$ cat config.mk
export PLATFORM = ihp-sg13g2
export DESIGN_NAME = logic_result_collector
export DESIGN_NICKNAME = d
export VERILOG_FILES = /design/src/rtl/logic_result_collector.sv
export SDC_FILE = /design/constraint.sdc
export NUM_CORES = 1
export LEC_CHECK = 0
export ABC_AREA = 0
export BUFFER_PORTS_ARGS = -buffer_cell sg13g2_buf_2
export CORE_MARGIN = 25
export CORE_UTILIZATION = 30
export DETAILED_ROUTE_END_ITERATION = 6
export GPL_TIMING_DRIVEN = 0
export PLACE_DENSITY = 0.44
export SLEW_MARGIN = 20
export SYNTH_ARGS = -nofsm -noshare
export SYNTH_HDL_FRONTEND = slang
export SYNTH_SLANG_ARGS = --single-unit
$ cat constraint.sdc
create_clock -name clk -period 1.3 [get_ports clk]
set_input_delay 0.13 -clock clk [delete_from_list [all_inputs] [get_ports clk]]
set_output_delay 0.13 -clock clk [all_outputs]
set_load 0.01 [all_outputs]
$ cat src/rtl/logic_result_collector.sv
// logic_result_collector
// Consumer end of the 8-bit bitwise-logic result path. Buffers {tag, result}
// pairs from the AND/OR/XOR units in a small FIFO and presents them in order
// to register-file writeback, so a stalled writeback port does not stall issue.
// Optional feature macro: LRC_FLAGS_EN -- when defined, each entry also carries
// a zero flag and a parity flag computed at push time and driven on
// out_zero/out_par. When undefined those ports are tied to 0.

module logic_result_collector #(
  parameter int WIDTH = 8,
  parameter int DEPTH = 4,
  parameter int TAGW  = 3
) (
  input  logic                     clk,
  input  logic                     rst,
  input  logic                     in_valid,
  output logic                     in_ready,
  input  logic [WIDTH-1:0]         in_data,
  input  logic [TAGW-1:0]          in_tag,
  output logic                     out_valid,
  input  logic                     out_ready,
  output logic [WIDTH-1:0]         out_data,
  output logic [TAGW-1:0]          out_tag,
  output logic                     out_zero,
  output logic                     out_par,
  output logic [$clog2(DEPTH):0]   count
);

  localparam int AW = $clog2(DEPTH);
  localparam int CW = AW + 1;
`ifdef LRC_FLAGS_EN
  localparam int FW = 2;
`else
  localparam int FW = 0;
`endif
  localparam int EW = TAGW + WIDTH + FW;

  logic [EW-1:0] mem_q [DEPTH];
  logic [AW-1:0] wr_ptr_q, wr_ptr_d;
  logic [AW-1:0] rd_ptr_q, rd_ptr_d;
  logic [CW-1:0] count_q, count_d;

  logic          push_w;
  logic          pop_w;
  logic [EW-1:0] entry_wr;
  logic [EW-1:0] head;

  // Flow control depends only on the registered occupancy, never on out_ready,
  // so a full FIFO refuses a push even when a pop happens in the same cycle.
  assign in_ready  = (count_q != CW'(DEPTH));
  assign out_valid = (count_q != '0);
  assign push_w    = in_valid & in_ready;
  assign pop_w     = out_valid & out_ready;
  assign count     = count_q;

  // Entry layout: {tag, data[, zero, par]} with flags in the low bits.
`ifdef LRC_FLAGS_EN
  assign entry_wr = {in_tag, in_data, (in_data == '0), ^in_data};
`else
  assign entry_wr = {in_tag, in_data};
`endif

  // Next-state for pointers and occupancy; power-of-2 depth lets pointers wrap
  // by plain overflow.
  always_comb begin
    wr_ptr_d = wr_ptr_q;
    rd_ptr_d = rd_ptr_q;
    count_d  = count_q;
    if (push_w) wr_ptr_d = wr_ptr_q + AW'(1);
    if (pop_w)  rd_ptr_d = rd_ptr_q + AW'(1);
    if (push_w && !pop_w)      count_d = count_q + CW'(1);
    else if (!push_w && pop_w) count_d = count_q - CW'(1);
  end

  // Control state; reset discards every buffered entry and wins over push/pop.
  always_ff @(posedge clk) begin
    if (rst) begin
      wr_ptr_q <= '0;
      rd_ptr_q <= '0;
      count_q  <= '0;
    end else begin
      wr_ptr_q <= wr_ptr_d;
      rd_ptr_q <= rd_ptr_d;
      count_q  <= count_d;
    end
  end

  // Storage write; contents are not reset because occupancy alone decides validity.
  always_ff @(posedge clk) begin
    if (push_w && !rst) mem_q[wr_ptr_q] <= entry_wr;
  end

  // Head of queue drives the writeback side; data is forced to 0 when empty
  // so stale storage never leaks onto the bus.
  assign head     = mem_q[rd_ptr_q];
  assign out_data = out_valid ? head[FW +: WIDTH] : '0;
  assign out_tag  = out_valid ? head[FW+WIDTH +: TAGW] : '0;

`ifdef LRC_FLAGS_EN
  assign out_zero = (out_valid && !rst) ? head[1] : 1'b0;
  assign out_par  = (out_valid && !rst) ? head[0] : 1'b0;
`else
  assign out_zero = 1'b0;
  assign out_par  = 1'b0;
`endif

endmodule

==> key figures, run 1 <==
Status
  – Result of the run: complete, no violations

Die
  – Initial core utilization: 0.3049
  – Full die area: about 30,000 um2
  – Tapcells: 0
  – Die W: 172.4 um
  – Vertical extent of the die: 172.4 um
  – Number of placement rows: 32
  – Standard cell core area: 14,750 um2
  – Count of pins on the block boundary: 33

Clock network
  – Clock tree root buffer cell: buf_4
  – Clock-pin slew on the worst setup and hold paths: approximately 0.050 ns
  – Clock sink count: 53
  – Number of H-tree levels: 3
  – Total CTS buffers: 9
  – Maximum root-to-sink buffer count: 2
  – CTS tree: built
  – Worst-skew pair later-pin latency: 0.23 ns

Synthesis
  – Synth unique cells: 29
  – Simple-Gate Fraction of Synth Area: 0.08838
  – Netlist area before placement: 4496 um2
  – Most common cell in the netlist: dfrbpq_1
  – Synth area leaders: dfrbpq_1 (58%), mux2_1 (18%), mux4_1 (9.3%), and2_1 (2.4%), nor2_1 (1.6%)
  – Seq cells post-synth: 53
  – Synth area leader: dfrbpq_1
  – Post-synth top area share: 0.5775
  – Proportion of synthesized area in mux cells: 0.2748
  – Most numerous cell types in the synthesized netlist: dfrbpq_1 (53), mux2_1 (45), and2_1 (12)
  – Xor-xnor portion of the synthesized cell area: 0.009685
  – Synthesized area divided by synthesized cell count: 25.26 um2
  – Count of mapped cells out of synthesis: 178
  – Fraction of the mapped netlist area in compound gates: 0.01453
  – Most used flip-flop cell after synthesis: dfrbpq_1
  – Sequential element share of the synthesized area: 0.5775
  – Largest family of logic cells by synthesized area: multiplexers
  – Synth warnings: 1

Timing
  – Tcrit/Tclk final: 0.9292
  – Fin. max-slew vios: 0
  – Pins over their fanout limit: 0
  – Setup-violating endpoint count in the final report: 0
  – Slew at the pin with the worst max-slew slack: 0.2072 ns
  – Headroom to the max-slew limit: 0.9174
  – Final count of hold timing violations: 0
  – Top achievable clock speed: 827.9 MHz
  – Maximum clock skew at final layout: 0.004621 ns
  – Shortest period the worst path allows: 1.208 ns

Routing
  – WL/cell: 27.27 um
  – DRC errors left: 0
  – DR iter-0 viols: 53
  – Detailed Route WL: between 7000 and 8000 um
  – Routed vias: 1,487
  – Post-detailed-route via-to-cell ratio: 5.163
  – Final ANT Viol Nets: 0
  – Number of search-and-repair iterations in the first detailed-routing pass: 4

Critical path
  – Longest individual stage delay on the worst path: 0.23 ns
  – Critical Path Source Type: flop
  – Reg-to-reg critical path endpoint: mem_q[2][3]$_DFFE_PP_
  – Category of the worst setup path capture point: output port
  – Critical path's slowest cell: mux4_1
  – Largest driver fanout on the critical path: 8
  – Endpoint arrival time on the critical path: 1.08 ns
  – FF-to-FF Start: count[1]$_SDFFE_PP0P_
  – Classification of the worst setup path: reg -> out
  – Data required time of the worst path: approximately 1.2 ns
  – Critical Path, Cell by Cell: buf_4 -> buf_16 -> mux4_1 -> and2_1 -> buf_2
  – Internal reg-to-reg setup slack: around 0.11 ns
  – Path depth of the worst reg2reg path: 7

Placed design
  – Number of buffer cells added on primary ports: 29
  – Detailed-placement wirelength estimate: 5911 um
  – Global placement routability congestion: 0.4474

Pwr
  – Maximum vdd ir drop: 0.006224 V
  – Total power of the final layout: ~0.0040 W
  – Power density normalized to cell area: 723.1 nW/um2
  – Static leakage: 600.4 nW

GRT
  – Number of antenna violations at the first check in global routing: 0
  – Global-route wire length before repair: 11,970 um
  – Remaining global-route overflow: 0
  – Maximum number of pins on one net before global-route repair: 9
  – Via count of the first global-routing pass: 1,647
  – GRT Util Overall: 0.03852

Final layout
  – Area overhead of the layout relative to synthesis: 23.85%
  – Total area of multi-input combinational cells: 1744 um2
  – Total area of sequential cells: 2602 um2
  – ANT cells: 0
  – Final standard cell utilization of the core: 0.3776
  – Count of fill cells added during filler insertion: 943
  – Final-stage net count: 302
  – Share of post-route cells with drive strength above 1: 0.2153

Worst hold path
  – WHS Endpoint: mem_q[3][3]$_DFFE_PP_
  – Hold path depth: 2
  – Hold path start: in_data[3]
  – Worst Hold Class: in -> reg

Run
  – # Max-Cap Violations: 0
## cells by family (layout without fill, tap and decap cells)
group	Yosys count	in the layout
flip-flops	53	53
buffers and inverters	15	72
other	2	55
XOR/XNOR	3	3
multiplexers	56	56
AO/OA/AOI/OAI	6	6
AND/OR/NAND/NOR	43	43
## registers in the layout (all words and copies together), names as in the netlist, named ones only
signal	cells
count	3
mem_q	44
rd_ptr_q	2
wr_ptr_q	2
## through the flow
| step | instance area (um2) | hold slack, ns | setup WS, ns | std cells | TNS (ns) |
|---|---|---|---|---|---|
| final | 5568 | 0.1064 | 0.09210 | 288 | 0 |
| after global routing | 5568 | 0.06954 | -0.004145 | 288 | -0.004145 |
| after CTS | 5470 | 0.01798 | 0.001542 | 284 | 0 |
| after detailed placement | 5216 | 0.2791 | -0.2341 | 270 | -6.777 |
| after global placement | 5144 | 0.3083 | 0.07431 | 260 | 0 |
| after floorplan | 4881 | 0.2591 | 0.2565 | 231 | 0 |
## what timing repair did
action	4_1_cts	5_1_grt
setup buffers	3	5
endpoints found under the setup margin	43	42
hold endpoints to repair	0	1
cloned	0	0
hold buffers	0	1
gates resized for setup	22	9
pin swaps	3	5
## cell usage in the layout, fill, tap and decap left out
master,instances
a21oi_1,2
a21oi_2,1
a221oi_1,1
and2_1,12
and3_1,1
and3_2,1
and4_1,1
buf_1,9
buf_16,1
buf_2,33
buf_4,15
buf_8,6
dfrbpq_1,50
dfrbpq_2,3
dlygate4sd3_1,1
inv_1,7
mux2_1,45
mux4_1,11
nand2_1,3
nand2b_1,2
nand3_1,3
nand3b_1,2
nor2_1,10
nor2_2,1
nor2b_1,3
nor3_1,1
nor4_1,1
o21ai_1,2
or3_1,1
or3_2,1
tiehi,53
tielo,2
xnor2_1,1
xor2_1,2
## worst max-delay path, delay by kind of cell (launching register included)
family	cells	cell delay, ns
buffers and inverters	3	0.31
flip-flops	1	0.22
multiplexers	1	0.23
AND/OR/NAND/NOR	1	0.09
## worst max path at each step
stage | endpoint | from | slack [ns] | cells after the start
finish | out_data[4] | flop | 0.09 | 5
global route | out_tag[2] | count[1]$_SDFFE_PP0P_ | -0.004 | 6
global placement | out_tag[2] | count[1]$_SDFFE_PP0P_ | 0.07 | 5
floorplan | mem_q[3][0]$_DFFE_PP_ | count[1]$_SDFFE_PP0P_ | 0.26 | 5
detailed placement | mem_q[3][9]$_DFFE_PP_ | count[1]$_SDFFE_PP0P_ | -0.23 | 7
CTS | out_tag[2] | count[2]$_SDFFE_PP0P_ | 0.002 | 6
## layout make-up
cell class | instances | area share
flip-flops and latches | 53 | 0.4673
multi-input cells | 108 | 0.3131
repair buffers | 47 | 0.09449
tie cells | 55 | 0.07168
clock buffers | 9 | 0.02346
plain buffers | 9 | 0.02313
inverters | 4 | 0.003910
clock inverters | 3 | 0.002933
## routing by layer
layer	wire length, um	global-route usage
Metal5	0	0
Metal4	12	0
Metal3	3465	0.06208
Metal2	4377	0.09571
## power breakdown
part / switching, W / total [W] / internal [W]
combinational: 0.000182 / 0.000567 / 0.000385
sequential: 0.000132 / 0.00285 / 0.00271
clock: 0.000350 / 0.000613 / 0.000263
total: 0.000664 / 0.00403 / 0.00336
No activity file was read; power rests on OpenSTA's default activity.
==> run 2: changes to the inputs <==
- CELL_PAD_IN_SITES_DETAIL_PLACEMENT: unset -> 1
- CELL_PAD_IN_SITES_GLOBAL_PLACEMENT: unset -> 2
- PLACE_DENSITY: 0.44 -> 0.57
==> run 2 against run 1 <==
- maximum frequency rose by 0.96%
- largest cell class unchanged
- final cell count did not move
- critical path depth did not move
- sequential power barely moved
- die area did not move
- first-iteration DRC count did not move
- total power rose by 0.39%
- critical endpoint is now out_data[6]
- non-clock buffer count did not move
==> key figures, run 2 (synthesized netlist as in run 1, its figures left out) <==
Pwr
  – Sequential power share: 0.704 (-0.003)
  – Power density normalized to cell area: 723.8 nW/um2 (about the same)
  – Static leakage: 586.8 nW (-2.3%)
  – Fraction of power consumed by the clock network: 0.155 (+0.003)
  – Power spent charging and discharging nets: 0.0006806 W (+2.6%)
  – Switching part of the total: 0.1684 (+0.003561)
  – Internal power: 0.003361 W (about the same)
  – Comb pwr share: 0.142 (about the same)
  – Maximum vdd ir drop: 0.004225 V (-32%)

Routing
  – DRC errors left: 0 (unchanged)
  – WL/cell: 28.73 um (+5.3%)
  – Routed vias: 1,527 (+2.7%)
  – Number of search-and-repair iterations in the first detailed-routing pass: 4 (unchanged)
  – Final ANT Viol Nets: 0 (unchanged)
  – DR iter-0 viols: 53 (unchanged)
  – Post-detailed-route via-to-cell ratio: 5.302 (+2.7%)
  – Detailed Route WL: 8275 um (+5.3%)

Die
  – Standard cell core area: 14,750 um2 (unchanged)
  – Count of pins on the block boundary: 33 (unchanged)
  – Number of placement rows: 32 (unchanged)
  – Full die area: 29,730 um2 (unchanged)
  – Initial core utilization: 0.3049 (unchanged)
  – Vertical extent of the die: 172.4 um (unchanged)
  – Die W: 172.4 um (unchanged)
  – Tapcells: 0 (unchanged)

Final layout
  – Final standard cell utilization of the core: 0.3787 (+0.001107)
  – Top library cells by usage in the layout, fill and taps aside: tiehi (53), dfrbpq_1 (50), mux2_1 (45), buf_2 (30), buf_4 (15)
  – Max FFs per register: 44 (unchanged)
  – Share of post-route cells with drive strength above 1: 0.2049 (-0.01042)
  – Final-stage net count: 302 (unchanged)
  – Area overhead of the layout relative to synthesis: 24.21%
  – Leading cell type in the layout, fill and taps excluded: tiehi
  – Largest register by flop count: mem_q
  – ANT cells: 0 (unchanged)
  – Finished Layout Cells: 288 (unchanged)

Clock network
  – Clock tree root buffer cell: buf_4
  – Clock sink count: 53 (unchanged)
  – CTS tree: built
  – Number of H-tree levels: 3 (unchanged)
  – Maximum root-to-sink buffer count: 2 (unchanged)
  – Clock-pin slew on the worst setup and hold paths: 0.05 ns (about the same)
  – CTS Hold Bufs: 0 (unchanged)
  – Total CTS buffers: 9 (unchanged)
  – Worst-skew pair later-pin latency: 0.24 ns (about the same)

GRT
  – Maximum number of pins on one net before global-route repair: 9 (unchanged)
  – Remaining global-route overflow: 0 (unchanged)
  – Via count of the first global-routing pass: 1,847 (+12%)
  – Global-route wire length before repair: 13,020 um (+8.8%)
  – Number of antenna violations at the first check in global routing: 0 (unchanged)
  – GRT Util Overall: 0.04115 (+0.002626)

Critical path
  – Critical Path, Cell by Cell: buf_4 -> buf_16 -> mux4_1 -> and2_1 -> buf_2
  – Critical Path Source Type: flop
  – Data required time of the worst path: 1.17 ns (about the same)
  – Critical path's slowest cell: mux4_1
  – Longest individual stage delay on the worst path: 0.23 ns (about the same)
  – Endpoint arrival time on the critical path: 1.07 ns (about the same)
  – Largest driver fanout on the critical path: 8 (unchanged)
  – Category of the worst setup path capture point: output port
  – Classification of the worst setup path: reg -> out

Placed design
  – Global placement routability congestion: 0.4476 (about the same)
  – Placed cell count: 270 (unchanged)
  – Number of buffer cells added on primary ports: 29 (unchanged)
  – Detailed-placement wirelength estimate: 6164 um (+4.3%)

Timing
  – Setup-violating endpoint count in the final report: 0 (unchanged)
  – Fin. max-slew vios: 0 (unchanged)
  – Pins over their fanout limit: 0 (unchanged)
  – Final count of hold timing violations: 0 (unchanged)
  – Final setup TNS: 0 ns (unchanged)
  – Maximum clock skew at final layout: 0.006234 ns (+0.001614 ns)
  – Headroom to the max-slew limit: 0.9273 (+0.009930)
  – Tcrit/Tclk final: 0.9203 (-0.008879)
  – Shortest period the worst path allows: 1.196 ns (-0.01154 ns)
  – Fin Hold WS: 0.04263 ns (-0.06376 ns)
  – Top achievable clock speed: 835.9 MHz (+0.96%)
  – Slew at the pin with the worst max-slew slack: 0.1823 ns (-0.02490 ns)

Worst hold path
  – Worst Hold Class: in -> reg

Status
  – Result of the run: complete, no violations

Run
  – # Max-Cap Violations: 0 (unchanged)
[run 2: changes by cell type in the layout (fill, tap and decap cells not counted), sizes merged]
| cell | delta |
|---|---|
| buf | +1 |
| dlygate4sd3 | -1 |
[run 2: final timing paths]
kind                               to  depth (start not counted)                    from  slack, ns
min          rd_ptr_q[1]$_SDFFE_PP0P_                          2                     rst       0.04
max reg2reg     mem_q[1][3]$_DFFE_PP_                          7   count[0]$_SDFFE_PP0P_       0.12
max                       out_data[6]                          5                    flop       0.10
min reg2reg    mem_q[3][10]$_DFFE_PP_                          1  mem_q[3][10]$_DFFE_PP_       0.32
[run 2: routing by layer]
| metal | vias up | routed length [um] | track usage | share of wire |
|---|---|---|---|---|
| Metal3 | 2 | 3670 | 0.06649 | 0.44 |
| Metal4 | 0 | 3 | 0 | 0.00036 |
| Metal5 | - | 0 | 0 | 0 |
| Metal2 | 669 | 4602 | 0.1020 | 0.56 |
| Metal1 | 856 | - | - | - |
[run 2: final cells by class]
type                       count  area, um2
buffer                        10      136.1
clock buffer                   9      130.6
sequential                    53       2602
timing repair buffer          46      537.1
fill                         977       9163
tie                           55      399.2
clock inverter                 3      16.33
multi-input combinational    108       1742
inverter                       4      21.77
[run 2: power by group through the flow]
| stage | Combinational, W | Sequential (W) | Clock [W] |
|---|---|---|---|
| global route | 0.000635 | 0.00288 | 0.000727 |
| finish | 0.000573 | 0.00284 | 0.000625 |
| floorplan | 0.000416 | 0.00283 | 0 |
| CTS | 0.000570 | 0.00285 | 0.000666 |
| global placement | 0.000528 | 0.00288 | 0 |
| detailed placement | 0.000546 | 0.00288 | 0 |
[run 2: worst max-delay path: cells and delay by family (launching register included)]
family        cells  cell delay (ns)
simple gates      1             0.09
flops             1             0.21
buf+inv           3             0.30
mux               1             0.23
[run 2: through the flow]
step                power [W]  setup WS, ns  cell area, um2
floorplan            0.003247        0.2565            4881
global placement     0.003411       0.06038            5144
detailed placement   0.003428       -0.2924            5216
CTS                  0.004085       0.01481            5489
global route         0.004241     -0.007370            5585
finish               0.004042        0.1036            5585
[run 2: repair_timing]
| action | CTS | global route |
|---|---|---|
| gates cloned | 0 | 0 |
| endpoints found under the setup margin | 43 | 41 |
| resized for setup | 22 | 10 |
| setup buffers | 5 | 2 |
| pin swaps | 4 | 2 |
| endpoints found under the hold margin | 0 | 0 |
==> run 3: changes to the inputs <==
- HOLD_SLACK_MARGIN: unset -> 0.12
==> run 3 against run 2 <==
- maximum frequency decreased by 0.48%
- total power up 0.50%
- via count grew 2.2%
- count of clock-buffer cells in the layout is the same
- register-to-register slack hardly changed
- hold slack improved by 0.16 ns
- sequential share of layout area shrank 1.6 points
- clock power about the same
- non-clock buffer count is 12 higher
- core utilization increased by 1.3 points
- first-iteration DRC count shrank 9.4%
- sequential power about the same
- critical path type unchanged
- largest cell class unchanged
==> key figures, run 3 (synthesized netlist as in run 1, its figures left out) <==
GRT
  – Remaining global-route overflow: 0 (unchanged)
  – Number of antenna violations at the first check in global routing: 0 (unchanged)
  – Maximum number of pins on one net before global-route repair: 9 (unchanged)
  – GRT Util Overall: 0.04142 (+0.0002694)
  – Via count of the first global-routing pass: 1,895 (+2.6%)
  – Global-route wire length before repair: 13,180 um (+1.2%)

Pwr
  – Total power of the final layout: 0.004062 W (+0.50%)
  – Power density normalized to cell area: 702.8 nW/um2 (-2.9%)
  – Maximum vdd ir drop: 0.003975 V (-5.9%)
  – Static leakage: 578.9 nW (-1.3%)

Critical path
  – FF-to-FF Start: count[0]$_SDFFE_PP0P_
  – Critical Path, Cell by Cell: buf_4 -> buf_16 -> mux4_1 -> and2_1 -> buf_2
  – Critical Path Source Type: flop
  – Data required time of the worst path: 1.17 ns (about the same)
  – Cell family with most CP delay: buffers and inverters
  – Critical path's slowest cell: mux4_1
  – Longest individual stage delay on the worst path: 0.23 ns (about the same)
  – Internal reg-to-reg setup slack: 0.12 ns (about the same)
  – Largest driver fanout on the critical path: 8 (unchanged)
  – Reg-to-reg critical path endpoint: mem_q[1][3]$_DFFE_PP_
  – Classification of the worst setup path: reg -> out
  – Category of the worst setup path capture point: output port
  – Endpoint arrival time on the critical path: 1.07 ns (about the same)
  – Path depth of the worst reg2reg path: 7 (unchanged)
  – Number of buffer and inverter stages on the critical path: 3 (unchanged)

Final layout
  – Leading cell type in the layout, fill and taps excluded: tiehi
  – Max FFs per register: 44 (unchanged)
  – ANT cells: 0 (unchanged)
  – Share of post-route cells with drive strength above 1: 0.1967 (-0.008194)
  – Largest register by flop count: mem_q
  – Area overhead of the layout relative to synthesis: 28.57%
  – Final-stage net count: 314 (+4.0%)
  – Top library cells by usage in the layout, fill and taps aside: tiehi (53), dfrbpq_1 (50), mux2_1 (45), buf_2 (30), buf_4 (15)

Clock network
  – Clock tree root buffer cell: buf_4
  – Clock-pin slew on the worst setup and hold paths: 0.05 ns (about the same)
  – Maximum root-to-sink buffer count: 2 (unchanged)
  – CTS tree: built
  – Worst-skew pair later-pin latency: 0.24 ns (about the same)
  – Clock sink count: 53 (unchanged)
  – Total CTS buffers: 9 (unchanged)
  – Number of H-tree levels: 3 (unchanged)

Routing
  – DR iter-0 viols: 48 (-9.4%)
  – Post-detailed-route via-to-cell ratio: 5.203 (-1.9%)
  – Wire length on Metal2: 4682 um (+1.7%)
  – Metal3 Routed Length: 3655 um (-0.41%)
  – DRC errors left: 0 (unchanged)
  – Top layer reached by signal wires: Metal3
  – Number of search-and-repair iterations in the first detailed-routing pass: 4 (unchanged)
  – Routed vias: 1,561 (+2.2%)
  – Detailed Route WL: 8337 um (+0.75%)
  – WL/cell: 27.79 um (-3.3%)
  – Final ANT Viol Nets: 0 (unchanged)
  – Metal4 WL: 0 um (-100%)

Die
  – Standard cell core area: 14,750 um2 (unchanged)
  – Tapcells: 0 (unchanged)
  – Initial core utilization: 0.3049 (unchanged)
  – Vertical extent of the die: 172.4 um (unchanged)
  – Number of placement rows: 32 (unchanged)
  – Count of pins on the block boundary: 33 (unchanged)
  – Full die area: 29,730 um2 (unchanged)
  – Die W: 172.4 um (unchanged)

Worst hold path
  – Worst Hold Class: in -> reg
  – Hold path start: in_valid
  – Hold path depth: 4 (+2)
  – WHS Endpoint: count[0]$_SDFFE_PP0P_

Placed design
  – Detailed-placement wirelength estimate: 6164 um (unchanged)
  – Post-placement setup slack: -0.2924 ns (unchanged)
  – Global placement routability congestion: 0.4476 (unchanged)
  – Number of buffer cells added on primary ports: 29 (unchanged)

Timing
  – Maximum clock skew at final layout: 0.006125 ns (-0.0001093 ns)
  – Fin. max-slew vios: 0 (unchanged)
  – Headroom to the max-slew limit: 0.9258 (-0.001483)
  – Slew at the pin with the worst max-slew slack: 0.1860 ns (+0.003717 ns)
  – Final setup slack of the worst path: 0.09786 ns (-0.005778 ns)
  – Shortest period the worst path allows: 1.202 ns (+0.005779 ns)
  – Pins over their fanout limit: 0 (unchanged)
  – Setup-violating endpoint count in the final report: 0 (unchanged)
  – Top achievable clock speed: 831.9 MHz (-0.48%)
  – Tcrit/Tclk final: 0.9247 (+0.004445)
  – Final count of hold timing violations: 0 (unchanged)

Run
  – # Max-Cap Violations: 0 (unchanged)

Status
  – Result of the run: complete, no violations
-- run 3: changes by cell type in the layout (fill, tap and decap cells not counted), sizes merged --
cell	before	now
dlygate4sd3	0	12
-- run 3: repair_timing --
item                                   in CTS  in global routing
hold buffers                               12                  0
endpoints found under the hold margin      46                  0
pin swaps                                   4                  2
gates resized for setup                    22                 10
setup buffers                               5                  2
setup endpoints to repair                  43                 41
-- run 3: tightest hold or removal path: stages --
cell	delay (ns)
buf_2	0.09
nand2b_1	0.08
nand3b_1	0.05
a21oi_1	0.05
-- run 3: layer usage --
metal / global-route usage / vias to the layer above
Metal5: 0 / -
Metal4: 0 / 0
Metal3: 0.06685 / 0
Metal2: 0.1028 / 682
Metal1: - / 879
-- run 3: worst max-delay path by stage --
stage          depth (start not counted)                   from  slack (ns)                     to
5_1_grt                                5                   flop      -0.007            out_data[6]
6_report                               5                   flop         0.1            out_data[6]
3_5_place_dp                           7  count[1]$_SDFFE_PP0P_       -0.29  mem_q[3][3]$_DFFE_PP_
3_3_place_gp                           5  count[2]$_SDFFE_PP0P_        0.06             out_tag[2]
2_1_floorplan                          5  count[1]$_SDFFE_PP0P_        0.26  mem_q[3][0]$_DFFE_PP_
4_1_cts                                7  count[1]$_SDFFE_PP0P_        0.01  mem_q[0][3]$_DFFE_PP_
-- run 3: power by group --
group          internal, W  switching [W]  total (W)
Combinational     0.000403       0.000192   0.000595
Sequential         0.00271       0.000130    0.00284
Clock             0.000263       0.000359   0.000623
Total              0.00338       0.000681    0.00406
-- run 3: cell type report --
| cell class | count | area, um2 |
|---|---|---|
| flip-flops and latches | 53 | 2602 |
| inverters | 4 | 21.77 |
| multi-input cells | 108 | 1742 |
| tie cells | 55 | 399.2 |
| clock inverters | 3 | 16.33 |
| repair buffers | 58 | 733.0 |
| plain buffers | 10 | 136.1 |
| fillers | 964 | 8967 |
| clock buffers | 9 | 130.6 |
-- run 3: per-stage QoR --
| step | utilization | std cells | hold WS [ns] | cell area (um2) | TNS (ns) |
|---|---|---|---|---|---|
| after floorplan | - | 231 | 0.2591 | 4881 | 0 |
| after global placement | 0.3488 | 260 | 0.3090 | 5144 | 0 |
| after detailed placement | 0.3537 | 270 | 0.2876 | 5216 | -8.832 |
| after CTS | 0.3855 | 298 | 0.1796 | 5685 | 0 |
| after global routing | 0.3920 | 300 | 0.1888 | 5781 | -0.007370 |
| final | 0.3920 | 300 | 0.1999 | 5781 | 0 |
